The PDK used here is ASAP7 with modified .lib files: the timing, capacitance and power values were changed, while the .lef, .gds and wire RC files are unchanged. All results below are for the modified .lib, and differ from what the original PDK gives.

===== config.mk =====
export PLATFORM = asap7
export DESIGN_NAME = switch_debouncer
export DESIGN_NICKNAME = d
export VERILOG_FILES = /design/src/rtl/switch_debouncer.sv
export SDC_FILE = /design/constraint.sdc
export NUM_CORES = 1
export LEC_CHECK = 0
export ABC_AREA = 0
export BUFFER_PORTS_ARGS = -buffer_cell BUFx2_ASAP7_75t_R
export CAP_MARGIN = 10
export CORE_ASPECT_RATIO = 0.5
export CORE_MARGIN = 1.5
export CORE_UTILIZATION = 55
export CORNER = TC
export DETAILED_ROUTE_END_ITERATION = 10
export GPL_TIMING_DRIVEN = 1
export PLACE_DENSITY_LB_ADDON = 0.1
export SLEW_MARGIN = 0
export SYNTH_ARGS = -nofsm -noshare
export SYNTH_HDL_FRONTEND = slang
export SYNTH_SLANG_ARGS = --single-unit
export TC_NLDM_LIB_FILES = /design/modified/asap7sc7p5t_AO_RVT_TT_nldm_211120.lib /design/modified/asap7sc7p5t_INVBUF_RVT_TT_nldm_220122.lib /design/modified/asap7sc7p5t_OA_RVT_TT_nldm_211120.lib /design/modified/asap7sc7p5t_SIMPLE_RVT_TT_nldm_211120.lib /design/modified/asap7sc7p5t_SEQ_RVT_TT_nldm_220123.lib

===== constraint.sdc =====
# times in ps, capacitances in fF
create_clock -name iCpuClock -period 1210 [get_ports iCpuClock]
set_input_delay 181.5 -clock iCpuClock [delete_from_list [all_inputs] [get_ports iCpuClock]]
set_output_delay 181.5 -clock iCpuClock [all_outputs]
set_load 5 [all_outputs]

===== src/rtl/switch_debouncer.sv =====
// ---------------------------------------------------------------------------
// switch_debouncer
//
// Conditions the raw board DIP switches for the CPU's memory-mapped switch
// read port. Each switch line is synchronised into the CPU clock domain with
// a two-flop chain and then debounced independently. A shared free-running
// prescaler produces a sample tick every TICK_DIV cycles. A bit is accepted
// only after its synchronised value has differed from the published value on
// STABLE_TICKS consecutive ticks with no intervening match.
//
// Parameters
//   WIDTH         number of switch lines (>= 1)
//   TICK_DIV      clock cycles per sample tick (>= 2)
//   STABLE_TICKS  consecutive differing ticks needed to accept a change (>= 1)
//
// Ports
//   iCpuClock       in   1      CPU clock, posedge
//   iCpuReset       in   1      asynchronous active-high reset, clears everything
//   iRawSwitches    in   WIDTH  raw switch pins, asynchronous to iCpuClock
//   oSwitches       out  WIDTH  debounced switch word
//   oSwitchChanged  out  1      one-cycle pulse when any bit of oSwitches updates
//   oChangedMask    out  WIDTH  one-cycle per-bit mask of the updated bits
//
// Optional feature (macro SWITCH_STICKY_EN)
//   iStickyClear    in   1      synchronous clear of the sticky mask
//   oStickyMask     out  WIDTH  sticky OR of oChangedMask, reset value 0
//   A change that lands in the same cycle as a clear is kept.
// ---------------------------------------------------------------------------
module switch_debouncer #(
  parameter int WIDTH        = 24,
  parameter int TICK_DIV     = 100000,
  parameter int STABLE_TICKS = 8
) (
  input  logic             iCpuClock,
  input  logic             iCpuReset,
  input  logic [WIDTH-1:0] iRawSwitches,
  output logic [WIDTH-1:0] oSwitches,
  output logic             oSwitchChanged,
  output logic [WIDTH-1:0] oChangedMask
`ifdef SWITCH_STICKY_EN
  ,
  input  logic             iStickyClear,
  output logic [WIDTH-1:0] oStickyMask
`endif
);

  localparam int PW = (TICK_DIV > 1) ? $clog2(TICK_DIV) : 1;
  localparam int CW = (STABLE_TICKS > 0) ? $clog2(STABLE_TICKS + 1) : 1;

  localparam logic [PW-1:0] PRE_LAST = PW'(TICK_DIV - 1);
  localparam logic [CW-1:0] CNT_LAST = CW'(STABLE_TICKS - 1);

  // Synchroniser
  logic [WIDTH-1:0] sync1_q, sync1_d;
  logic [WIDTH-1:0] sync2_q, sync2_d;

  // Prescaler
  logic [PW-1:0] pre_q, pre_d;
  logic          tick;

  // Debounce state and registered outputs
  logic [WIDTH-1:0][CW-1:0] cnt_q, cnt_d;
  logic [WIDTH-1:0]         sw_q, sw_d;
  logic [WIDTH-1:0]         mask_q, mask_d;
  logic                     changed_q, changed_d;

  always_comb begin
    sync1_d = iRawSwitches;
    sync2_d = sync1_q;
  end

  // Free-running divider; tick is asserted for the whole cycle in which the
  // count sits at its last value, so exactly one tick per TICK_DIV cycles.
  always_comb begin
    tick  = (pre_q == PRE_LAST);
    pre_d = tick ? '0 : pre_q + PW'(1);
  end

  // Per-bit debounce. A match with the published value clears the count on
  // any cycle, tick or not, so a single glitch back restarts qualification.
  // Acceptance clears the count, which keeps it below STABLE_TICKS.
  always_comb begin
    sw_d   = sw_q;
    cnt_d  = cnt_q;
    mask_d = '0;
    for (int unsigned i = 0; i < WIDTH; i++) begin
      if (sync2_q[i] == sw_q[i]) begin
        cnt_d[i] = '0;
      end else if (tick) begin
        if (cnt_q[i] == CNT_LAST) begin
          sw_d[i]   = sync2_q[i];
          cnt_d[i]  = '0;
          mask_d[i] = 1'b1;
        end else begin
          cnt_d[i] = cnt_q[i] + CW'(1);
        end
      end
    end
    changed_d = |mask_d;
  end

  always_ff @(posedge iCpuClock or posedge iCpuReset) begin
    if (iCpuReset) begin
      sync1_q   <= '0;
      sync2_q   <= '0;
      pre_q     <= '0;
      cnt_q     <= '0;
      sw_q      <= '0;
      mask_q    <= '0;
      changed_q <= 1'b0;
    end else begin
      sync1_q   <= sync1_d;
      sync2_q   <= sync2_d;
      pre_q     <= pre_d;
      cnt_q     <= cnt_d;
      sw_q      <= sw_d;
      mask_q    <= mask_d;
      changed_q <= changed_d;
    end
  end

  assign oSwitches      = sw_q;
  assign oChangedMask   = mask_q;
  assign oSwitchChanged = changed_q;

`ifdef SWITCH_STICKY_EN
  logic [WIDTH-1:0] sticky_q, sticky_d;

  // Clear first, then OR in the current pulse so a coincident change survives.
  always_comb begin
    sticky_d = (iStickyClear ? '0 : sticky_q) | mask_q;
  end

  always_ff @(posedge iCpuClock or posedge iCpuReset) begin
    if (iCpuReset) begin
      sticky_q <= '0;
    end else begin
      sticky_q <= sticky_d;
    end
  end

  assign oStickyMask = sticky_q;
`else
  // Sticky mask not built.
`endif

endmodule


===== asap7_excerpts/config.mk =====
# Excerpt of asap7/config.mk
# A value set with ?= is a default, which the design's own settings replace.
export DONT_USE_CELLS          = *x1p*_ASAP7* *xp*_ASAP7*
export DONT_USE_CELLS          += SDF* ICG*
export MIN_ROUTING_LAYER       ?= M2
export MIN_CLK_ROUTING_LAYER   ?= M4
export MAX_ROUTING_LAYER       ?= M7

===== asap7_excerpts/tech.lef =====
# Excerpt of asap7/lef/asap7_tech_1x_201209.lef
LAYER M2
  TYPE ROUTING ;
  DIRECTION HORIZONTAL ;
  WIDTH 0.018 ;
  PITCH 0.045 0.036 ;
END M2
LAYER M3
  TYPE ROUTING ;
  DIRECTION VERTICAL ;
  PITCH 0.036 ;
  WIDTH 0.018 ;
END M3
LAYER M4
  TYPE ROUTING ;
  DIRECTION HORIZONTAL ;
  PITCH 0.048 ;
  WIDTH 0.024 ;
END M4
LAYER M5
  TYPE ROUTING ;
  DIRECTION VERTICAL ;
  PITCH 0.048 ;
  WIDTH 0.024 ;
END M5
LAYER M6
  TYPE ROUTING ;
  DIRECTION HORIZONTAL ;
  PITCH 0.064 ;
  WIDTH 0.032 ;
END M6
LAYER M7
  TYPE ROUTING ;
  DIRECTION VERTICAL ;
  PITCH 0.064 ;
  WIDTH 0.032 ;
  TYPE ROUTING ;
  DIRECTION VERTICAL ;
END M7
# Excerpt of asap7/lef/asap7sc7p5t_28_R_1x_220121a.lef
SITE asap7sc7p5t
  CLASS CORE ;
  SIZE 0.054 BY 0.270 ;
END asap7sc7p5t

===== asap7_excerpts/setRC.tcl =====
# Excerpt of asap7/setRC.tcl
# Resistance in kohm and capacitance in fF, per um of wire. Final timing uses extracted values instead.
set_layer_rc -layer M2 -resistance 4.62311E-02 -capacitance 1.84542E-01
set_layer_rc -layer M3 -resistance 3.63251E-02 -capacitance 1.53955E-01
set_layer_rc -layer M4 -resistance 2.03083E-02 -capacitance 1.89434E-01
set_layer_rc -layer M5 -resistance 1.93005E-02 -capacitance 1.71593E-01
set_layer_rc -layer M6 -resistance 1.18619E-02 -capacitance 1.76146E-01
set_layer_rc -layer M7 -resistance 1.25311E-02 -capacitance 1.47030E-01
set_wire_rc -signal -resistance 3.23151E-02 -capacitance 1.73323E-01
set_wire_rc -clock -resistance 5.13971E-02 -capacitance 1.44549E-01

===== asap7_excerpts/modified/cells.lib =====
/* Modified .lib (not the original ASAP7 values) */
/* Excerpt of the modified library that the flow read. It holds, for a selection of cell families,
   the type with the most instances after synthesis. Some cells of the worst setup path after layout
   are included. Some of that path's arcs have their delay table, with only the index points near
   the path's slews and loads. Of an arc's conditions, only those that set its delay on the path are
   kept. Further tables are examples, with their first few index points only. Units and nominal
   conditions, the same in each file, are given once. Everything else is left out. */
/* /design/modified/asap7sc7p5t_AO_RVT_TT_nldm_211120.lib (modified) */
library (asap7sc7p5t_AO_RVT_TT_nldm_211120) {
  delay_model : table_lookup;
  capacitive_load_unit (1,ff);
  leakage_power_unit : "1pW";
  time_unit : "1ps";
  voltage_unit : "1V";
  input_threshold_pct_fall : 50;
  input_threshold_pct_rise : 50;
  nom_voltage : 0.7;
  output_threshold_pct_fall : 50;
  output_threshold_pct_rise : 50;
  slew_lower_threshold_pct_fall : 10;
  slew_lower_threshold_pct_rise : 10;
  slew_upper_threshold_pct_fall : 90;
  slew_upper_threshold_pct_rise : 90;
  lu_table_template (delay_template_7x7_x1) {
    variable_1 : input_net_transition;
    variable_2 : total_output_net_capacitance;
  }
  cell (AOI21x1_ASAP7_75t_R) {
    area : 0.11664;
    leakage_power () {
      value : 126.959;
    }
    pin (Y) {
      direction : output;
      function : "(!A1 * !B) + (!A2 * !B)";
      timing () {
        related_pin : "A1";
        timing_sense : negative_unate;
        timing_type : combinational;
        cell_rise (delay_template_7x7_x1) {
          index_1 ("5, 10");
          index_2 ("0.36, 0.72, 1.44");
          values ( \
            "8.88191, 10.5429, 13.7346", \
            "10.2376, 11.8829, 15.0936" \
          );
        }
      }
    }
    pin (A1) {
      direction : input;
      capacitance : 1.03464;
    }
    pin (A2) {
      direction : input;
      capacitance : 0.895859;
    }
    pin (B) {
      direction : input;
      capacitance : 1.05496;
    }
  }
}
/* /design/modified/asap7sc7p5t_INVBUF_RVT_TT_nldm_220122.lib (modified) */
library (asap7sc7p5t_INVBUF_RVT_TT_nldm_211120) {
  lu_table_template (delay_template_7x7_x1) {
    variable_1 : input_net_transition;
    variable_2 : total_output_net_capacitance;
  }
  cell (BUFx2_ASAP7_75t_R) {
    area : 0.0729;
    leakage_power () {
      value : 106.412;
    }
    pin (Y) {
      direction : output;
      function : "A";
    }
    pin (A) {
      direction : input;
      capacitance : 0.528936;
    }
  }
  cell (BUFx3_ASAP7_75t_R) {
    area : 0.08748;
    pin (Y) {
      direction : output;
      function : "A";
      timing () {
        related_pin : "A";
        timing_sense : positive_unate;
        timing_type : combinational;
        cell_fall (delay_template_7x7_x1) {
          index_1 ("160, 320");
          index_2 ("46.08, 92.16");
          values ( \
            "86.7989, 129.814", \
            "101.975, 144.68" \
          );
        }
      }
    }
    pin (A) {
      direction : input;
      capacitance : 0.623294;
    }
  }
  cell (INVx1_ASAP7_75t_R) {
    area : 0.04374;
    leakage_power () {
      value : 40.927;
    }
    pin (Y) {
      direction : output;
      function : "!A";
      timing () {
        related_pin : "A";
        timing_sense : negative_unate;
        timing_type : combinational;
        cell_rise (delay_template_7x7_x1) {
          index_1 ("5, 10, 20");
          index_2 ("0.72, 1.44, 2.88");
          values ( \
            "6.42365, 9.15236, 14.4852", \
            "8.0904, 10.8028, 16.101", \
            "10.7817, 14.1998, 19.6831" \
          );
        }
      }
    }
    pin (A) {
      direction : input;
      capacitance : 0.613729;
    }
  }
}
/* /design/modified/asap7sc7p5t_OA_RVT_TT_nldm_211120.lib (modified) */
library (asap7sc7p5t_OA_RVT_TT_nldm_211120) {
  lu_table_template (delay_template_7x7_x1) {
    variable_1 : input_net_transition;
    variable_2 : total_output_net_capacitance;
  }
  cell (OAI21x1_ASAP7_75t_R) {
    area : 0.11664;
    leakage_power () {
      value : 140.085;
    }
    pin (Y) {
      direction : output;
      function : "(!A1 * !A2) + (!B)";
      timing () {
        related_pin : "A1";
        timing_sense : negative_unate;
        timing_type : combinational;
        cell_rise (delay_template_7x7_x1) {
          index_1 ("5, 10, 20");
          index_2 ("0.72, 1.44, 2.88");
          values ( \
            "9.40176, 11.9951, 17.1419", \
            "10.7822, 13.4016, 18.5808", \
            "13.6456, 16.4009, 21.5982" \
          );
        }
      }
    }
    pin (A1) {
      direction : input;
      capacitance : 1.09015;
    }
    pin (A2) {
      direction : input;
      capacitance : 0.933447;
    }
    pin (B) {
      direction : input;
      capacitance : 1.22568;
    }
  }
}
/* /design/modified/asap7sc7p5t_SIMPLE_RVT_TT_nldm_211120.lib (modified) */
library (asap7sc7p5t_SIMPLE_RVT_TT_nldm_211120) {
  lu_table_template (delay_template_7x7_x1) {
    variable_1 : input_net_transition;
    variable_2 : total_output_net_capacitance;
  }
  power_lut_template (power_template_7x7_x1) {
    variable_1 : input_transition_time;
    variable_2 : total_output_net_capacitance;
  }
  cell (AND2x2_ASAP7_75t_R) {
    area : 0.08748;
    pin (Y) {
      direction : output;
      function : "(A * B)";
      timing () {
        related_pin : "B";
        timing_sense : positive_unate;
        timing_type : combinational;
        cell_rise (delay_template_7x7_x1) {
          index_1 ("10, 20");
          index_2 ("1.44, 2.88");
          values ( \
            "18.517, 21.6897", \
            "21.1993, 24.3486" \
          );
        }
      }
    }
    pin (A) {
      direction : input;
      capacitance : 0.662157;
    }
    pin (B) {
      direction : input;
      capacitance : 0.721061;
    }
  }
  cell (AND3x1_ASAP7_75t_R) {
    area : 0.08748;
    leakage_power () {
      value : 57.4332;
    }
    pin (Y) {
      direction : output;
      function : "(A * B * C)";
      internal_power () {
        related_pin : "C";
        rise_power (power_template_7x7_x1) {
          index_1 ("5, 10, 20");
          index_2 ("0.72, 1.44");
          values ( \
            "0.0971113, 0.101347", \
            "0.0939179, 0.0979599", \
            "0.08921, 0.0928773" \
          );
        }
      }
    }
    pin (A) {
      direction : input;
      capacitance : 0.807964;
    }
    pin (B) {
      direction : input;
      capacitance : 0.757631;
    }
    pin (C) {
      direction : input;
      capacitance : 0.756637;
    }
  }
  cell (NAND2x1_ASAP7_75t_R) {
    area : 0.08748;
    leakage_power () {
      value : 85.7614;
    }
    pin (Y) {
      direction : output;
      function : "(!A) + (!B)";
      timing () {
        related_pin : "A";
        timing_sense : negative_unate;
        timing_type : combinational;
        cell_rise (delay_template_7x7_x1) {
          index_1 ("5, 10");
          index_2 ("0.72, 1.44, 2.88");
          values ( \
            "12.9714, 16.6766, 23.9035", \
            "15.1156, 18.9425, 26.1453" \
          );
        }
      }
    }
    pin (A) {
      direction : input;
      capacitance : 1.23773;
    }
    pin (B) {
      direction : input;
      capacitance : 1.23791;
    }
  }
  cell (NOR2x1_ASAP7_75t_R) {
    area : 0.08748;
    leakage_power () {
      value : 86.1659;
    }
    pin (Y) {
      direction : output;
      function : "(!A * !B)";
      timing () {
        related_pin : "A";
        timing_sense : negative_unate;
        timing_type : combinational;
        cell_rise (delay_template_7x7_x1) {
          index_1 ("5, 10, 20");
          index_2 ("0.72, 1.44");
          values ( \
            "8.16661, 10.6354", \
            "9.48967, 11.9779", \
            "11.5903, 14.3591" \
          );
        }
      }
    }
    pin (A) {
      direction : input;
      capacitance : 0.911238;
    }
    pin (B) {
      direction : input;
      capacitance : 0.925634;
    }
  }
  cell (OR3x1_ASAP7_75t_R) {
    area : 0.08748;
    leakage_power () {
      value : 87.92;
    }
    pin (Y) {
      direction : output;
      function : "(A) + (B) + (C)";
    }
    pin (A) {
      direction : input;
      capacitance : 0.561934;
    }
    pin (B) {
      direction : input;
      capacitance : 0.525409;
    }
    pin (C) {
      direction : input;
      capacitance : 0.525681;
    }
  }
  cell (OR5x1_ASAP7_75t_R) {
    area : 0.11664;
    pin (Y) {
      direction : output;
      function : "(A) + (B) + (C) + (D) + (E)";
      timing () {
        related_pin : "E";
        timing_sense : positive_unate;
        timing_type : combinational;
        cell_fall (delay_template_7x7_x1) {
          index_1 ("20, 40");
          index_2 ("0.72, 1.44");
          values ( \
            "37.2794, 40.7645", \
            "39.767, 43.2626" \
          );
        }
      }
    }
    pin (A) {
      direction : input;
      capacitance : 0.490828;
    }
    pin (B) {
      direction : input;
      capacitance : 0.446184;
    }
    pin (C) {
      direction : input;
      capacitance : 0.444606;
    }
    pin (D) {
      direction : input;
      capacitance : 0.445204;
    }
    pin (E) {
      direction : input;
      capacitance : 0.480647;
    }
  }
  cell (TIEHIx1_ASAP7_75t_R) {
    area : 0.04374;
    leakage_power () {
      value : 0.692698;
    }
    pin (H) {
      direction : output;
      function : "1";
    }
  }
  cell (XOR2x2_ASAP7_75t_R) {
    area : 0.16038;
    leakage_power () {
      value : 153.149;
    }
    pin (Y) {
      direction : output;
      function : "(A * !B) + (!A * B)";
      timing () {
        related_pin : "B";
        timing_sense : negative_unate;
        timing_type : combinational;
        when : "A";
        cell_rise (delay_template_7x7_x1) {
          index_1 ("80, 160, 320");
          index_2 ("1.44, 2.88");
          values ( \
            "63.442, 68.0633", \
            "78.0144, 82.6678", \
            "99.0758, 103.721" \
          );
        }
      }
      internal_power () {
        related_pin : "B";
        when : "!A";
        rise_power (power_template_7x7_x1) {
          index_1 ("5, 10");
          index_2 ("1.44, 2.88");
          values ( \
            "0.186175, 0.191998", \
            "0.183541, 0.189684" \
          );
        }
      }
    }
    pin (A) {
      direction : input;
      capacitance : 1.04975;
    }
    pin (B) {
      direction : input;
      capacitance : 1.10812;
    }
  }
}
/* /design/modified/asap7sc7p5t_SEQ_RVT_TT_nldm_220123.lib (modified) */
library (asap7sc7p5t_SEQ_RVT_TT_nldm_220123) {
  lu_table_template (delay_template_7x7) {
    variable_1 : input_net_transition;
    variable_2 : total_output_net_capacitance;
  }
  power_lut_template (passive_power_template_7x1) {
    variable_1 : input_transition_time;
  }
  cell (DFFASRHQNx1_ASAP7_75t_R) {
    area : 0.37908;
    leakage_power () {
      value : 279.898;
    }
    pin (QN) {
      direction : output;
      function : "IQN";
      timing () {
        related_pin : "CLK";
        timing_sense : non_unate;
        timing_type : rising_edge;
        cell_fall (delay_template_7x7) {
          index_1 ("10, 20, 40");
          index_2 ("2.88, 5.76");
          values ( \
            "53.088, 63.4284", \
            "55.6758, 66.018", \
            "60.0399, 70.3852" \
          );
        }
      }
    }
    pin (CLK) {
      direction : input;
      capacitance : 0.573995;
      internal_power () {
        when : "(!D * !RESETN * !SETN * !QN)";
        rise_power (passive_power_template_7x1) {
          index_1 ("5, 10");
          values ( \
            "0.293715, 0.290519" \
          );
        }
      }
    }
    pin (D) {
      direction : input;
      capacitance : 0.696482;
    }
    pin (RESETN) {
      direction : input;
      capacitance : 0.91734;
    }
    pin (SETN) {
      direction : input;
      capacitance : 1.33852;
    }
    ff (IQN,IQNN) {
      clear : "!SETN";
      clocked_on : "CLK";
      next_state : "!D";
      preset : "!RESETN";
    }
  }
}

Results with the modified .lib:
=== Cells and area after synthesis, for the excerpt's cell types ===
{| class="wikitable"
|+ Instances and area
! cell !! number !! area of all instances (um^2)
|-
| DFFASRHQNx1 || 210 || 79.607
|-
| INVx1 || 132 || 5.774
|-
| AND3x1 || 92 || 8.048
|-
| AND2x2 || 46 || 4.024
|-
| XOR2x2 || 45 || 7.217
|-
| OR3x1 || 38 || 3.324
|-
| NAND2x1 || 37 || 3.237
|-
| OAI21x1 || 22 || 2.566
|-
| AOI21x1 || 17 || 1.983
|-
| NOR2x1 || 15 || 1.312
|-
| BUFx2 || 8 || 0.583
|-
| OR5x1 || 2 || 0.233
|-
| BUFx3 || 2 || 0.175
|-
| TIEHIx1 || 1 || 0.044
|-
| types not in the excerpt (14) || 129 || 13.953
|-
| all cells || 796 || 132.080
|}

=== Worst setup path after layout, arc by arc ===
Extracted parasitics: loads include the wires, and delays are computed at the effective capacitance, not at the whole load.

* Path type: register -> register
* Launch clock arrival: 67.3 ps

{| class="wikitable"
|+ Arcs
! cell !! timing arc !! transitions !! input wire delay (ps) !! input slew (ps) !! fanout !! load (fF) !! cell delay (ps)
|-
| DFFASRHQNx1 || CLK -> QN || rise -> fall || 0.0 || 14.5 || 5 || 4.42 || 59.4
|-
| OR5x1 || A -> Y || fall -> fall || 0.4 || 39.2 || 6 || 4.20 || 47.5
|-
| OR5x1 || E -> Y || fall -> fall || 0.3 || 32.7 || 1 || 0.63 || 38.4
|-
| OR3x1 || A -> Y || fall -> fall || 0.0 || 11.7 || 28 || 27.92 || 88.0
|-
| BUFx3 || A -> Y || fall -> fall || 0.6 || 162.0 || 50 || 48.97 || 77.2
|-
| XOR2x2 || B -> Y || fall -> rise || 21.7 || 130.6 || 1 || 0.74 || 70.4
|-
| AND2x2 || B -> Y || rise -> rise || 0.0 || 15.3 || 1 || 0.77 || 18.5
|}

* Arrival: 489.8 ps
* Data required time: 1259.9 ps
* Setup slack: 770.1 ps

Results with the modified .lib:
==> results by stage <==
Setup path:
- STA puts the critical path data required time at roughly 1300 ps.
- STA classifies the critical path startpoint as a flop.
- The critical path class is flop to flop.
- The arrival time at the worst endpoint is between 400 and 500 ps.
- The worst setup path is captured at a flop.
- The peak fanout along the critical path is 50.

STA:
- The final period demand of the worst path is ~440 ps.
- The final count of hold timing violations is 0.
- After layout, the worst path uses a little over a third of the clock period.
- The number of failing setup endpoints in the final timing report is 0.
- The final-layout setup total negative slack is 0 ps.
- Across all hold checks on the routed design, the worst slack comes to between 30 and 40 ps.
- The worst max-slew margin expressed relative to the limit is ~8.3%.
- Based on the critical path, the design can be clocked at up to ~2.3 GHz.
- Setup repair after global routing left no endpoint under its margin.
- The final setup skew is around 6.7 ps.
- At the pin with the least slew margin, the transition time is 293.4 ps.
- The final max-slew violation count came to 0.

Drt:
- The detailed router finished its first iteration with roughly 190 violations.
- After detailed routing, the number of vias per cell comes to about 6.4.
- Summed over all layers, the routed wires come to just under 2000 um.
- The vias after detailed routing is 7476.
- After detailed routing, the average wire length per cell comes to roughly 1.7 um.
- The number of detailed-route iterations in the first pass is 4.
- The number of nets still failing antenna checks after routing is 0.
- In the routed design, unresolved DRC markers number 0.

Finish:
- In the layout the commonest cells are DFFASRHQNx1_ASAP7_75t_R, TIEHIx1_ASAP7_75t_R, INVx1_ASAP7_75t_R.
- The net count of the finished layout is 1110.
- The area of the multi-input gates is 44.67 sq um.
- The ratio of cells with drive above 1 in the final layout is 24.86%.
- The sequential cell area is ~80 sq um.
- The repair_antennas step left the layout with diodes totalling 0.
- The layout overhead on the synthesized area is 15.21%.
- The number of fill cells in the layout is roughly 1200.

Synth:
- The sequential-to-total area share from yosys stat is between 60% and 70%.
- Synthesis instantiated 28 different standard cells from the library.
- The post-synthesis sequential element count is 210.
- The share of flip-flops with an asynchronous set or reset after synthesis is 100.0%.
- The number of cells produced by synthesis is around 800.
- Averaged over all synthesized cells, the footprint is roughly 0.17 sq um.
- The dominant register cell in the synthesized netlist is DFFASRHQNx1_ASAP7_75t_R.
- The mapped netlist covers around 130 sq um.
- The number of warnings issued by yosys is 1.

Floorplanning:
- The die is 13.96 um tall.
- The die is approximately 25 um wide.
- The floorplan has 40 rows.
- The die covers between 300 and 400 sq um.
- The placeable core area is roughly 240 sq um.
- Pin placement for this block handled 75 I/O pins.
- For this configuration, the core starts out at a cell density of between 50% and 60%.

GRT:
- Entering global routing, the biggest net connects 170 pins.
- The via count of the first global-routing pass is approximately 7000.
- Global routing used ~14% of the available M3 tracks.
- The first-pass GRT wire length is approximately 3300 um.
- In the global route stage, M2 resource usage came out at approximately 16%.
- Across every metal layer, demand over resource in global routing totals 6.803%.
- Global routing finished with a remaining overflow of 0.
- For this run, global-route usage on M4 was measured as ~1.8%.
- The highest-utilization routing layer at the global route stage is M2.

Power:
- The worst supply voltage drop on vdd is around 1200 uV.
- The power density relative to cell area is 1947 nW/um^2.
- The static power due to leakage is about 87 nW.

Clocking:
- The number of gates resized after CTS was 0.
- The TritonCTS clock tree is done.
- For this design, the sink count on the clock tree is 210.
- In this run the number of H-tree levels came out at 1.
- For the worst-skew pair, the clock arrives at the later sink with an insertion delay of approximately 68 ps.
- The cts-stage hold buffer count is 0.
- The number of buffers created by CTS is 13.
- Buffers added to address setup during post-CTS repair amount to 0.
- The clock root buffer master is BUFx8_ASAP7_75t_R.
- The number of buffers on the longest clock path is 3.
- Clock-pin slew was measured on the worst setup and hold paths at about 16 ps.

Placement:
- The final HPWL from detailed placement is 1353 um.
- The count of buffers inserted at the top-level ports is between 70 and 80.
- The final weighted congestion in routability-driven placement is roughly 0.56.

Outcome:
- The run finished with clean final reports.

Run:
- Across the run, the number of max-cap violations was 0.

Hold path:
- The class of the most critical hold timing path is flop to flop.
-- path summary, 6_finish.rpt --
kind	startpoint	to	slack [ps]	cells after the start
worst max-delay path	pre_q[0]$_DFF_PP0_	cnt_q[16]$_DFFE_PP0P_	770	6
worst min-delay path	sync1_q[13]$_DFF_PP0_	sync2_q[13]$_DFF_PP0_	32	1
worst max register to register	pre_q[0]$_DFF_PP0_	cnt_q[16]$_DFFE_PP0P_	770	6
worst min register to register	sync1_q[13]$_DFF_PP0_	sync2_q[13]$_DFF_PP0_	32	1
max in group asynchronous	iCpuReset	sync2_q[6]$_DFF_PP0_	904	3
min in group asynchronous	iCpuReset	sync2_q[11]$_DFF_PP0_	137	2
-- routing by layer --
| metal | vias up | wire length, um | share of wire [%] |
|---|---|---|---|
| M1 | 2870 | - | - |
| M2 | 4198 | 737 | 38 |
| M3 | 337 | 984 | 51 |
| M4 | 71 | 147 | 7.6 |
| M5 | 0 | 58 | 3.0 |
| M6 | 0 | 0 | 0 |
| M7 | - | 0 | 0 |
-- synthesized netlist by cell type (2+ instances only) --
cell type / n / area share [%]
DFFASRHQNx1_ASAP7_75t_R: 210 / 60
INVx1_ASAP7_75t_R: 132 / 4.4
AND5x1_ASAP7_75t_R: 4 / 0.35
OAI21x1_ASAP7_75t_R: 22 / 1.9
AND3x1_ASAP7_75t_R: 92 / 6.1
AND4x1_ASAP7_75t_R: 4 / 0.31
NAND2x2_ASAP7_75t_R: 15 / 1.7
BUFx2_ASAP7_75t_R: 8 / 0.44
NOR2x1_ASAP7_75t_R: 15 / 0.99
XOR2x2_ASAP7_75t_R: 45 / 5.5
OR4x1_ASAP7_75t_R: 29 / 2.2
OR3x1_ASAP7_75t_R: 38 / 2.5
OA211x2_ASAP7_75t_R: 3 / 0.26
OR2x2_ASAP7_75t_R: 28 / 1.9
AND2x2_ASAP7_75t_R: 46 / 3.0
XNOR2x2_ASAP7_75t_R: 13 / 1.6
INVx2_ASAP7_75t_R: 15 / 0.66
AO21x1_ASAP7_75t_R: 3 / 0.20
NAND2x1_ASAP7_75t_R: 37 / 2.5
BUFx3_ASAP7_75t_R: 2 / 0.13
OA21x2_ASAP7_75t_R: 11 / 0.85
AOI21x1_ASAP7_75t_R: 17 / 1.5
OR5x1_ASAP7_75t_R: 2 / 0.18
-- registers in the layout (all words and copies together) (netlist names) --
signal          cells
sync1_q            24
cnt_q              96
oChangedMask       24
oSwitchChanged      1
sync2_q            24
oSwitches          24
pre_q              17
-- worst max-delay path: stages (launching register included) --
cell                     delay, ps
DFFASRHQNx1_ASAP7_75t_R         59
OR5x1_ASAP7_75t_R               48
OR5x1_ASAP7_75t_R               38
OR3x1_ASAP7_75t_R               88
BUFx3_ASAP7_75t_R               77
XOR2x2_ASAP7_75t_R              70
AND2x2_ASAP7_75t_R              18
-- power by group --
part	total, mW	internal (mW)	switching, mW	leakage [nW]
combinational	0.0162	0.00277	0.0134	51.5
sequential	0.139	0.138	0.00138	30.6
clock	0.141	0.0654	0.0754	4.75
-- layout make-up --
cell class | instances | share of cell area [%]
clock buffer | 13 | 2.453
timing repair buffer | 76 | 3.737
clock inverter | 4 | 0.1725
multi-input combinational | 426 | 29.36
sequential | 210 | 52.31
tie | 210 | 6.036
inverter | 147 | 4.398
tap | 80 | 1.533
-- stage by stage --
step                      cells  setup slack [ps]  utilization, %  total power [mW]  cell area, sq um
after floorplan            1005             351.9               -            0.1563             141.2
after global placement     1149             781.7           62.73            0.1586             148.2
after detailed placement   1149             780.2           62.73            0.1587             148.2
after CTS                  1166             772.7           64.43            0.2987             152.2
after global routing       1166             758.2           64.43            0.3059             152.2
final                      1166             770.1           64.43            0.2963             152.2
-- cells by family (layout without fill, tap and decap cells) --
| kind of cell | Yosys count | count (layout) | synth area share [%] |
|---|---|---|---|
| simple gates | 312 | 312 | 22.02 |
| compound gates | 56 | 56 | 4.758 |
| flops | 210 | 210 | 60.27 |
| other cells | 1 | 210 | 0.03312 |
| buf+inv | 159 | 240 | 5.873 |
| xor+xnor | 58 | 58 | 7.043 |
No activity file was read; power rests on OpenSTA's default activity.
